[config.mk]
export PLATFORM = asap7
export DESIGN_NAME = img_binner
export DESIGN_NICKNAME = d
export VERILOG_FILES = /design/src/rtl/img_binner.sv
export SDC_FILE = /design/constraint.sdc
export NUM_CORES = 1
export LEC_CHECK = 0
export BUFFER_PORTS_ARGS = -buffer_cell BUFx4_ASAP7_75t_R
export CAP_MARGIN = 20
export CORE_UTILIZATION = 25
export CORNER = WC
export DETAILED_ROUTE_END_ITERATION = 8
export PLACE_DENSITY = 0.44
export SLEW_MARGIN = 10
export SYNTH_ARGS = -nofsm -noshare
export SYNTH_HDL_FRONTEND = slang
export SYNTH_SLANG_ARGS = --single-unit
[constraint.sdc]
# times in ps, capacitances in fF
create_clock -name CLOCK_50 -period 1760 [get_ports CLOCK_50]
set_input_delay 176 -clock CLOCK_50 [delete_from_list [all_inputs] [get_ports CLOCK_50]]
set_output_delay 176 -clock CLOCK_50 [all_outputs]
set_load 1 [all_outputs]
[src/rtl/img_binner.sv]
// Crops one armed grayscale frame to a 28*BIN square window and box-averages it
// into 784 normalized 9-bit pixels, emitted in raster order on a one-cycle strobe.
module img_binner #(
    parameter int unsigned SRC_W  = 1280,
    parameter int unsigned SRC_H  = 960,
    parameter int unsigned X_OFF  = 192,
    parameter int unsigned Y_OFF  = 32,
    parameter int unsigned BIN    = 32,
    parameter int unsigned INVERT = 1
) (
    input  logic        CLOCK_50,
    input  logic        rst_n,
    input  logic        i_arm,
    input  logic        i_fval,
    input  logic        i_dval,
    input  logic [11:0] i_gray,
    output logic [8:0]  o_pxl,
    output logic        o_dval,
    output logic        o_busy,
    output logic        o_done,
    output logic        o_short
);

    localparam int unsigned LOG_BIN = $clog2(BIN);
    localparam int unsigned WIN     = 28 * BIN;
    localparam int unsigned AW      = 12 + 2 * LOG_BIN;
    localparam int unsigned XW      = $clog2(SRC_W + 1);
    localparam int unsigned YW      = $clog2(SRC_H + 1);
    localparam int unsigned NPIX    = 784;

    typedef enum logic [2:0] {
        StIdle,
        StWaitLow,
        StWaitHigh,
        StAccum,
        StFinish
    } state_e;

    state_e          state_q, state_d;
    logic [XW-1:0]   x_q, x_d;
    logic [YW-1:0]   y_q, y_d;
    logic [9:0]      cnt_q, cnt_d;
    logic [8:0]      pxl_q, pxl_d;
    logic            dval_q, dval_d;
    logic            done_q, done_d;
    logic            short_q, short_d;
    logic [AW-1:0]   acc_q [28];

    logic                pix_ok;
    logic                in_win;
    logic [XW-1:0]       x_rel;
    logic [LOG_BIN-1:0]  y_lo;
    logic [4:0]          idx;
    logic                last_x;
    logic                last_y;
    logic                emit;
    logic [AW-1:0]       sum;
    logic [8:0]          avg;
    logic                acc_clr;
    logic                acc_we;

    always_comb begin
        pix_ok = (state_q == StAccum) && i_fval && i_dval;
        in_win = (x_q >= XW'(X_OFF)) && (x_q < XW'(X_OFF + WIN)) &&
                 (y_q >= YW'(Y_OFF)) && (y_q < YW'(Y_OFF + WIN));
        x_rel  = x_q - XW'(X_OFF);
        y_lo   = LOG_BIN'(y_q - YW'(Y_OFF));
        idx    = 5'(x_rel >> LOG_BIN);
        last_x = &x_rel[LOG_BIN-1:0];
        last_y = &y_lo;
        emit   = pix_ok && in_win && last_x && last_y;
        sum    = acc_q[idx] + AW'(i_gray);
        // Dividing by BIN*BIN then by 8 maps the 12-bit mean onto 9 bits.
        avg    = sum[AW-1 -: 9];
        acc_clr = (state_q == StIdle) && i_arm && !done_q;
        acc_we  = pix_ok && in_win;
    end

    always_comb begin
        state_d = state_q;
        x_d     = x_q;
        y_d     = y_q;
        cnt_d   = cnt_q;
        pxl_d   = pxl_q;
        dval_d  = 1'b0;
        done_d  = 1'b0;
        short_d = short_q;
        unique case (state_q)
            StIdle: begin
                // done_q guard keeps an arm coinciding with o_done from being taken.
                if (i_arm && !done_q) begin
                    state_d = StWaitLow;
                    short_d = 1'b0;
                    cnt_d   = '0;
                    x_d     = '0;
                    y_d     = '0;
                end
            end
            StWaitLow: begin
                if (!i_fval) state_d = StWaitHigh;
            end
            StWaitHigh: begin
                if (i_fval) begin
                    state_d = StAccum;
                    x_d     = '0;
                    y_d     = '0;
                end
            end
            StAccum: begin
                if (!i_fval) begin
                    short_d = 1'b1;
                    done_d  = 1'b1;
                    state_d = StIdle;
                end else if (i_dval) begin
                    if (x_q == XW'(SRC_W - 1)) begin
                        x_d = '0;
                        y_d = y_q + YW'(1);
                    end else begin
                        x_d = x_q + XW'(1);
                    end
                    if (emit) begin
                        pxl_d  = (INVERT != 0) ? (9'd511 - avg) : avg;
                        dval_d = 1'b1;
                        cnt_d  = cnt_q + 10'd1;
                        if (cnt_q == 10'(NPIX - 1)) state_d = StFinish;
                    end
                end
            end
            StFinish: begin
                done_d  = 1'b1;
                state_d = StIdle;
            end
            default: state_d = StIdle;
        endcase
    end

    always_ff @(posedge CLOCK_50 or negedge rst_n) begin
        if (!rst_n) begin
            state_q <= StIdle;
            x_q     <= '0;
            y_q     <= '0;
            cnt_q   <= '0;
            pxl_q   <= '0;
            dval_q  <= 1'b0;
            done_q  <= 1'b0;
            short_q <= 1'b0;
        end else begin
            state_q <= state_d;
            x_q     <= x_d;
            y_q     <= y_d;
            cnt_q   <= cnt_d;
            pxl_q   <= pxl_d;
            dval_q  <= dval_d;
            done_q  <= done_d;
            short_q <= short_d;
        end
    end

    // Completing pixel clears its entry so the next band starts from zero.
    always_ff @(posedge CLOCK_50 or negedge rst_n) begin
        if (!rst_n) begin
            for (int i = 0; i < 28; i++) acc_q[i] <= '0;
        end else if (acc_clr) begin
            for (int i = 0; i < 28; i++) acc_q[i] <= '0;
        end else if (acc_we) begin
            acc_q[idx] <= emit ? '0 : sum;
        end
    end

    assign o_pxl   = pxl_q;
    assign o_dval  = dval_q;
    assign o_busy  = (state_q != StIdle);
    assign o_done  = done_q;
    assign o_short = short_q;

endmodule
==> metrics.txt, run 1 <==
cell count after synthesis=4432; Slowest cell on crit path=DFFASRHQNx1; Seq/Total Area, Yosys=42.2%; setup TNS=0 ps; crit-path cells=BUFx5, BUFx3, BUFx3, NAND2x1, OA211x2, OR3x1, AO32x1, AO21x1, XOR2x2, AND3x1, AO32x1, OA21x2, AO21x1, BUFx2, AO32x1; worst setup path category=flop to flop; CTS hold repair buffers=0; Arr. time, crit path=1579 ps; IO Pins=30; Die ar.=2580 um2; Post-Syn Area=595 um2; Post-DRT Antenna Nets=0; Netlist cell types=51; ys flop type=DFFASRHQNx1; CP Launch Point=x_q[6]; cell-internal power=452 uW; Sw Pwr=246 uW; class of the worst hold path=input port to asynchronous set/reset pin; Mean Syn Cell Area=0.134 um2; Die X=50.8 um; WHS=60.9 ps; Yosys reg bits=662; post-route DRC violation count=0; Synth area leader=DFFASRHQNx1; post-DR wirelength/cell=3.81 um; outcome=complete, no violations; Relative slew margins=11.8%; CP Launch Type=flop; Filler cells=10600; Crit path required time=1844 ps; largest net degree at the start of global routing=100; Least-Margin Pin Slew=282 ps; Num CTS Buffers=44; placed insts=4996; CTS root buffer=BUFx16f; Critical Path End Type=flop; global route total overflow=0; clock slew seen by the registers of the worst setup and hold paths=23 ps; Initial Util=25.1%; Crit Path Max Fanout=54; FMAX=669 MHz; Post-CTS Setup Repair Bufs=0; row count=180; DRT iter0 DRCs=1297; Final setup viols=0; top cell type's share of synthesized area=42.2%; FFs w/ async S/R, synth=100%; slowest cell delay on critical path=181 ps; Period minus WS final=1495 ps; most frequent cells in the layout=DFFASRHQNx1 (662), TIEHIx1 (662), INVx1 (457), OR3x1 (359), OA211x2 (293); Bufs and invs on worst path=4; Clk pwr share=51.2%; Post-DP HPWL=12200 um; top cells by area, synth=DFFASRHQNx1 (42%), BUFx2 (7.3%), OA211x2 (5.7%); GP Congestion=0.570; Tcrit/Tclk final=84.9%; Max VDD drop=1050 uV; GRT Total Usage=8.56%; I/O Buffers=29; Leak=7350 nW; H-tree levels=2; share of cells above drive strength 1=21.0%; area growth from synthesis to layout=4.37%; Die Height=50.8 um; CTS Sinks=662; combinational power share=19.1%; endpoints failing hold=0; TritonRoute pass-1 iters=4; number of global-route vias before repair=37100; final core occ=26.2%; RSZ-0062 raised after global routing=no; fin nets=4613; max_cap viols=0; switching share of power=34.8%; post-CTS sizing=0; final std cells w/o fill=5076; Seq pwr share=29.7%; Ant. Diodes=0; DR vias/cell=8.91; most used cell, CP=AO32x1; Max Buffers Root-to-Sink=3; Vias=45200; TritonCTS clock tree=done; skew final=17.3 ps; first-pass GRT wire length=26700 um; PD cells=1130 nW/um2; max-slew violations=0; WL final=19400 um; yosys warns=1; worst-skew pair later-pin latency=129 ps; launch point of the worst reg-to-reg path=x_q[6]; Top Family by Delay on Critical Path=compound AO/OA/AOI/OAI gates; core area=2370 um2
final cells by class:
class / instances / area (um2) / share of cell area [%]
clock buffer: 65 / 22.3 / 3.59
clock inverter: 11 / 1.18 / 0.190
inverter: 460 / 20.2 / 3.25
multi-input combinational: 2605 / 270 / 43.4
sequential: 662 / 251 / 40.4
tap: 451 / 13.2 / 2.12
tie: 662 / 29.0 / 4.66
timing repair buffer: 160 / 14.7 / 2.37
metal layers:
metal | track usage, % | routed length (um) | vias up
M3 | 17.6 | 9570 | 2662
M7 | 0 | 0 | -
M6 | 0 | 0 | 0
M2 | 21.6 | 8030 | 27400
M4 | 1.53 | 1530 | 166
M1 | - | - | 15000
M5 | 0.823 | 236 | 0
cells by family (layout without fill, tap and decap cells):
family	count (synthesis)	count (layout)	share of synthesized area, %
buffers and inverters	1164	696	12.5
AO/OA/AOI/OAI	1407	1407	26.5
other	1	662	0.00735
XOR/XNOR	25	25	0.678
adder cells (fa/ha/maj)	9	9	0.211
AND/OR/NAND/NOR	1164	1164	17.9
flip-flops	662	662	42.2
Yosys cell counts, drive strengths merged (4+ instances only):
cell type and count:
AND3 157, XNOR2 14, OA22 7, AOI21 23
AND4 39, AO222 4, AO221 15, OR5 29
OA21 229, OA222 12, OA211 293, AO21 230
OR4 35, MAJ 8, OA31 6, XOR2 11
NAND2 276, AOI211 6, OR3 359, NOR3 32
OAI22 12, OAI21 284, AO22 4, OR2 35
AO32 270, INV 460, BUF 704, NOR2 100
AND2 97, DFFASRHQN 662
final timing paths:
check / slack [ps] / cells past startpoint / to
setup / recovery: 265 / 15 / acc_q[64]
hold / removal: 61 / 1 / acc_q[470]
setup reg to reg: 265 / 15 / acc_q[64]
hold reg to reg: 82 / 1 / acc_q[53]
max in group asynchronous: 1214 / 4 / acc_q[139]
min in group CLOCK_50: 82 / 2 / o_done
worst reg2reg max path, stage delays in order, from the launching register on:
cell and delay, ps:
DFFASRHQNx1 181, BUFx5 121, BUFx3 164, BUFx3 164
NAND2x1 44, OA211x2 59, OR3x1 51, AO32x1 52
AO21x1 47, XOR2x2 65, AND3x1 44, AO32x1 64
OA21x2 118, AO21x1 110, BUFx2 96, AO32x1 77
per-stage QoR:
step | power [mW] | worst slack [ps] | area, um2
floorplan | 0.319 | 662 | 624
global placement | 0.348 | 317 | 597
detailed placement | 0.349 | 309 | 597
CTS | 0.709 | 297 | 621
global route | 0.728 | 225 | 621
finish | 0.705 | 265 | 621
state kept, by name, summed over array words and instances (netlist names):
signal	count
o_done	1
cnt_q	10
o_short	1
y_q	10
x_q	11
o_dval	1
state_q	3
o_pxl	9
acc_q	616
power by group through the flow:
| stage | Sequential [mW] | Clock, mW | Combinational [mW] |
|---|---|---|---|
| global placement | 0.214 | 0 | 0.135 |
| floorplan | 0.212 | 0 | 0.106 |
| detailed placement | 0.214 | 0 | 0.135 |
| CTS | 0.209 | 0.365 | 0.135 |
| global route | 0.210 | 0.377 | 0.142 |
| finish | 0.209 | 0.361 | 0.135 |
Power figures use the tool's default switching activity.
==> run 2, diff against run 1 <==
- ABC_AREA: unset -> 1
- PLACE_DENSITY: 0.44 -> 0.45
- clock period: 1760 -> 1347 ps (I/O delays scaled with it)
==> metrics.txt, run 2 <==
outcome=complete, no violations; Final setup viols=0; GP Congestion=0.585; RSZ-0062 raised after global routing=no; post-CTS sizing=0; WL final=17400 um; FFs w/ async S/R, synth=100%; row count=173; max-slew violations=0; top post-synthesis cells by count=INVx1 (683), DFFASRHQNx1 (662), OAI21x1 (498), NAND2x1 (391), BUFx2 (322); Synth area leader=DFFASRHQNx1; Filler cells=9788; Seq/Total Area, Yosys=45.8%; grt M2 use=21.8%; global route total overflow=0; IO Pins=30; FMAX=855 MHz; RR Endpoint=acc_q[475]; Top Usage Layer GRT=M2; Die Height=48.8 um; CTS root buffer=BUFx16f; post-DR wirelength/cell=3.59 um; GRT Total Usage=8.55%; number of global-route vias before repair=32700; R2R cell count=19; top cells by area, synth=DFFASRHQNx1 (46%), OAI21x1 (11%), NAND2x1 (6.2%); worst setup path category=flop to flop; worst-skew pair later-pin latency=125 ps; Regs by FF count=acc_q (616), x_q (11); Arr. time, crit path=1277 ps; Period minus WS final=1170 ps; Post-DRT Antenna Nets=0; Relative slew margins=20.2%; launch point of the worst reg-to-reg path=x_q[6]; cell with the most instances after synthesis=INVx1; most frequent cells in the layout=INVx1 (680), DFFASRHQNx1 (662), TIEHIx1 (662), OAI21x1 (498), NAND2x1 (391); switching share of power=34.8%; Placement Cell Area=578 um2; share of cells above drive strength 1=10.1%; Clk pwr share=52.6%; pre-CTS setup slack=194 ps; Tcrit/Tclk final=86.9%; TritonCTS clock tree=done; clock slew seen by the registers of the worst setup and hold paths=22 ps; DR vias/cell=8.13; I/O Buffers=29; post-route DRC violation count=0; Sw Pwr=304 uW; Num CTS Buffers=42; Ant. Diodes=0; PD cells=1460 nW/um2; Crit path required time=1454 ps; most common cell after layout, fill and taps aside=INVx1; Crit Path Max Fanout=26; fin worst setup slack=177 ps; CP Launch Type=flop; class of the worst hold path=input port to asynchronous set/reset pin; Max Buffers Root-to-Sink=3; Initial Util=25.1%; top cell type's share of synthesized area=45.8%; Max VDD drop=800 uV; first-pass GRT wire length=24200 um; fin nets=4403; cell count after synthesis=3868; TritonRoute pass-1 iters=4; Post-CTS Setup Repair Bufs=0; CTS Sinks=662; M4 usage=1.87%; FF-to-FF setup slack=177 ps; Design Area, Final=602 um2; Critical Path End Type=flop; max_cap viols=0; largest net degree at the start of global routing=75; setup TNS=0 ps; core area=2180 um2; Netlist cell types=40; skew final=13.5 ps; Yosys reg bits=662; Post-DP HPWL=11800 um; max FFs per register=616; Mean Syn Cell Area=0.142 um2; Die X=48.8 um; M3 GRT Util=17.3%; yosys warns=1; Seq pwr share=29.4%; WHS=12.4 ps; H-tree levels=2; ys flop type=DFFASRHQNx1; combinational power share=18.0%; endpoints failing hold=0; CTS hold repair buffers=0; Least-Margin Pin Slew=255 ps; Post-Syn Area=548 um2; Biggest register=acc_q; Die ar.=2380 um2; area growth from synthesis to layout=9.73%; Leak=6260 nW; Vias=39400; DRT iter0 DRCs=812; cell-internal power=565 uW
run 2: cells by family after synthesis:
group | share of synthesized area (%)
compound gates | 28.8
simple gates | 14.2
xor+xnor | 0.263
fa+ha+maj | 0.0372
buf+inv | 10.9
flops | 45.8
other cells | 0.00798
run 2: worst max-delay path by stage:
stage | slack [ps] | depth (start not counted) | start | endpoint
2_1_floorplan | 402 | 21 | x_q[6] | acc_q[278]
3_3_place_gp | 195 | 19 | x_q[6] | acc_q[475]
3_5_place_dp | 194 | 19 | x_q[6] | acc_q[607]
4_1_cts | 180 | 19 | x_q[6] | acc_q[497]
5_1_grt | 137 | 19 | x_q[6] | acc_q[497]
6_report | 177 | 19 | x_q[6] | acc_q[475]
run 2: stage by stage:
stage / util, % / instances / total power [mW]
floorplan: - / 4529 / 0.374
global placement: 26.5 / 4772 / 0.421
detailed placement: 26.5 / 4772 / 0.421
CTS: 27.5 / 4849 / 0.880
global route: 27.5 / 4851 / 0.904
finish: 27.5 / 4851 / 0.876
run 2: critical path: stages (launching register included):
cell,delay [ps]
DFFASRHQNx1,151
BUFx6f,78
INVx2,42
NOR2x1,32
BUFx6f,59
BUFx5,77
NAND2x1,27
AND5x1,63
OAI21x1,34
NOR2x1,34
FAx1,58
NAND3x1,49
AOI21x1,39
INVx1,37
NOR3x1,42
OAI21x1,42
XNOR2x2,72
NAND2x2,76
BUFx6f,72
OAI21x1,25
run 2: per-layer routing:
layer	wire (um)	vias to the layer above	part of all wire (%)
M1	-	13100	-
M2	7350	24100	42
M3	8490	2092	49
M4	1420	102	8.2
M5	171	0	0.98
M6	0	0	0
M7	0	-	0
run 2: area by class of cell:
| type | instances | area (um2) | area share, % |
|---|---|---|---|
| Timing Repair Buffer | 196 | 18.3 | 3.04 |
| Tie cell | 662 | 29.0 | 4.81 |
| Clock buffer | 67 | 21.7 | 3.60 |
| Multi-Input combinational cell | 2133 | 238 | 39.5 |
| Tap cell | 433 | 12.6 | 2.10 |
| Sequential cell | 662 | 251 | 41.7 |
| Clock inverter | 10 | 1.47 | 0.245 |
| Inverter | 688 | 30.3 | 5.03 |
run 2: power groups by stage:
| stage | combinational, mW | sequential [mW] | clock [mW] |
|---|---|---|---|
| 2_1_floorplan | 0.111 | 0.263 | 0 |
| 3_3_place_gp | 0.158 | 0.263 | 0 |
| 3_5_place_dp | 0.157 | 0.263 | 0 |
| 4_1_cts | 0.157 | 0.257 | 0.466 |
| 5_1_grt | 0.166 | 0.257 | 0.480 |
| 6_report | 0.158 | 0.257 | 0.461 |
==> run 3, diff against run 2 <==
- PLACE_DENSITY: 0.45 -> 0.38
- clock period: 1347 -> 1080 ps (I/O delays scaled with it)
==> metrics.txt, run 3 (synthesis gave the netlist of run 2 again) <==
Crit Path Max Fanout=49; CP endpoint=acc_q[262]; Least-Margin Pin Slew=252 ps; most frequent cells in the layout=INVx1 (680), DFFASRHQNx1 (662), TIEHIx1 (662), OAI21x1 (498), NAND2x1 (391); Bufs and invs on worst path=5; launch point of the worst reg-to-reg path=x_q[6]; largest net degree at the start of global routing=68; WL final=18800 um; Regs by FF count=acc_q (616), x_q (11); RSZ-0062 raised after global routing=no; Top Family by Delay on Critical Path=simple AND/OR/NAND/NOR gates; Post-DP HPWL=12900 um; Crit path required time=1161 ps; CTS root buffer=BUFx16f; endpoints failing hold=0; FF-to-FF setup slack=62 ps; DR vias/cell=8.02; fin nets=4455; Num CTS Buffers=45; TritonCTS clock tree=done; max-slew violations=0; Die ar.=2380 um2; PD cells=1870 nW/um2; H-tree levels=2; Slowest cell on crit path=DFFASRHQNx1; Max VDD drop=1350 uV; outcome=complete, no violations; Arr. time, crit path=1099 ps; core area=2180 um2; max FFs per register=616; Leak=6480 nW; clock slew seen by the registers of the worst setup and hold paths=21 ps; first-pass GRT wire length=25600 um; DRT iter0 DRCs=702; CTS Sinks=662; RR Endpoint=acc_q[262]; Ant. Diodes=0; Die Height=48.8 um; post-DR wirelength/cell=3.83 um; Final setup viols=0; TritonRoute pass-1 iters=4; FMAX=982 MHz; class of the worst hold path=input port to flop; Critical Path End Type=flop; Biggest register=acc_q; slowest cell delay on critical path=115 ps; Initial Util=25.1%; Tcrit/Tclk final=94.3%; global route total overflow=0; post-CTS sizing=0; worst setup path category=flop to flop; Die X=48.8 um; row count=173; Relative slew margins=21.1%; skew final=15.4 ps; HP Start=i_fval; worst-skew pair later-pin latency=128 ps; number of global-route vias before repair=32700; GP Congestion=0.582; CP Launch Type=flop; Power Total=1.14 mW; Max Buffers Root-to-Sink=3; max_cap viols=0; most common cell after layout, fill and taps aside=INVx1; area growth from synthesis to layout=10.9%; setup TNS=0 ps; Period minus WS final=1018 ps; I/O Buffers=29; share of cells above drive strength 1=11.1%; IO Pins=30; WP depth=18; crit-path cells=BUFx2, XOR2x2, BUFx6f, BUFx5, AND3x1, INVx1, AOI21x1, NAND3x1, NAND2x2, NOR2x2, NAND2x2, NOR3x1, NOR2x1, NOR2x1, NAND2x1, NAND3x2, BUFx6f, OAI21x1; Vias=39300; Post-DRT Antenna Nets=0; post-route DRC violation count=0; CP Launch Point=x_q[6]; R2R cell count=18; GRT Total Usage=9.25%
run 3: per-layer routing:
| layer | up-vias | wire [um] | track usage, % |
|---|---|---|---|
| M1 | 13200 | - | - |
| M2 | 24300 | 8200 | 23.3 |
| M3 | 1649 | 9320 | 19.1 |
| M4 | 113 | 1070 | 1.50 |
| M5 | 0 | 205 | 0.994 |
| M6 | 0 | 0 | 0 |
| M7 | - | 0 | 0 |
run 3: metrics by stage:
step	setup WS [ps]	utilization [%]	hold WS (ps)	cells	cell area [um2]
after floorplan	135	-	79.1	4529	577
after global placement	47.6	26.7	81.4	4811	582
after global routing	22.7	27.8	18.9	4904	608
after detailed placement	49.4	26.7	82.6	4811	582
final	61.8	27.8	30.4	4904	608
after CTS	39.0	27.8	6.84	4896	607
run 3: power by group:
| part | switching [mW] | total (mW) | internal [mW] |
|---|---|---|---|
| clock | 0.228 | 0.614 | 0.385 |
| combinational | 0.159 | 0.201 | 0.0370 |
| sequential | 0.00379 | 0.321 | 0.316 |
run 3: worst reg2reg max path, delay by kind of cell (launching register included):
family                    cells  stage delay, ps
DFF                           1             115
and+or+nand+nor              10             394
buffers and inverters         5             335
xor gates and xnor gates      1              56
AOI/OAI and AO/OA             2              75
run 3: worst min-delay path by stage:
stage               end  slack [ps]  cells after the start
6_report         o_done          30                      3
5_1_grt          o_done          19                      3
4_1_cts          o_done           7                      3
3_5_place_dp   cnt_q[3]          83                      1
3_3_place_gp   cnt_q[9]          81                      1
2_1_floorplan  cnt_q[3]          79                      1
run 3: repair_timing:
item | in CTS | in global routing
endpoints found under the setup margin | 0 | 15
hold buffers | 4 | 0
setup buffers | 0 | 4
hold endpoints to repair | 53 | 0
run 3: area by class of cell:
type	count	area, um2
well taps	433	12.6
flip-flops and latches	662	251
clock buffers	69	23.5
fillers	9924	1580
tie cells	662	29.0
clock inverters	12	1.34
multi-input cells	2133	238
repair buffers	245	23.2
inverters	688	30.3
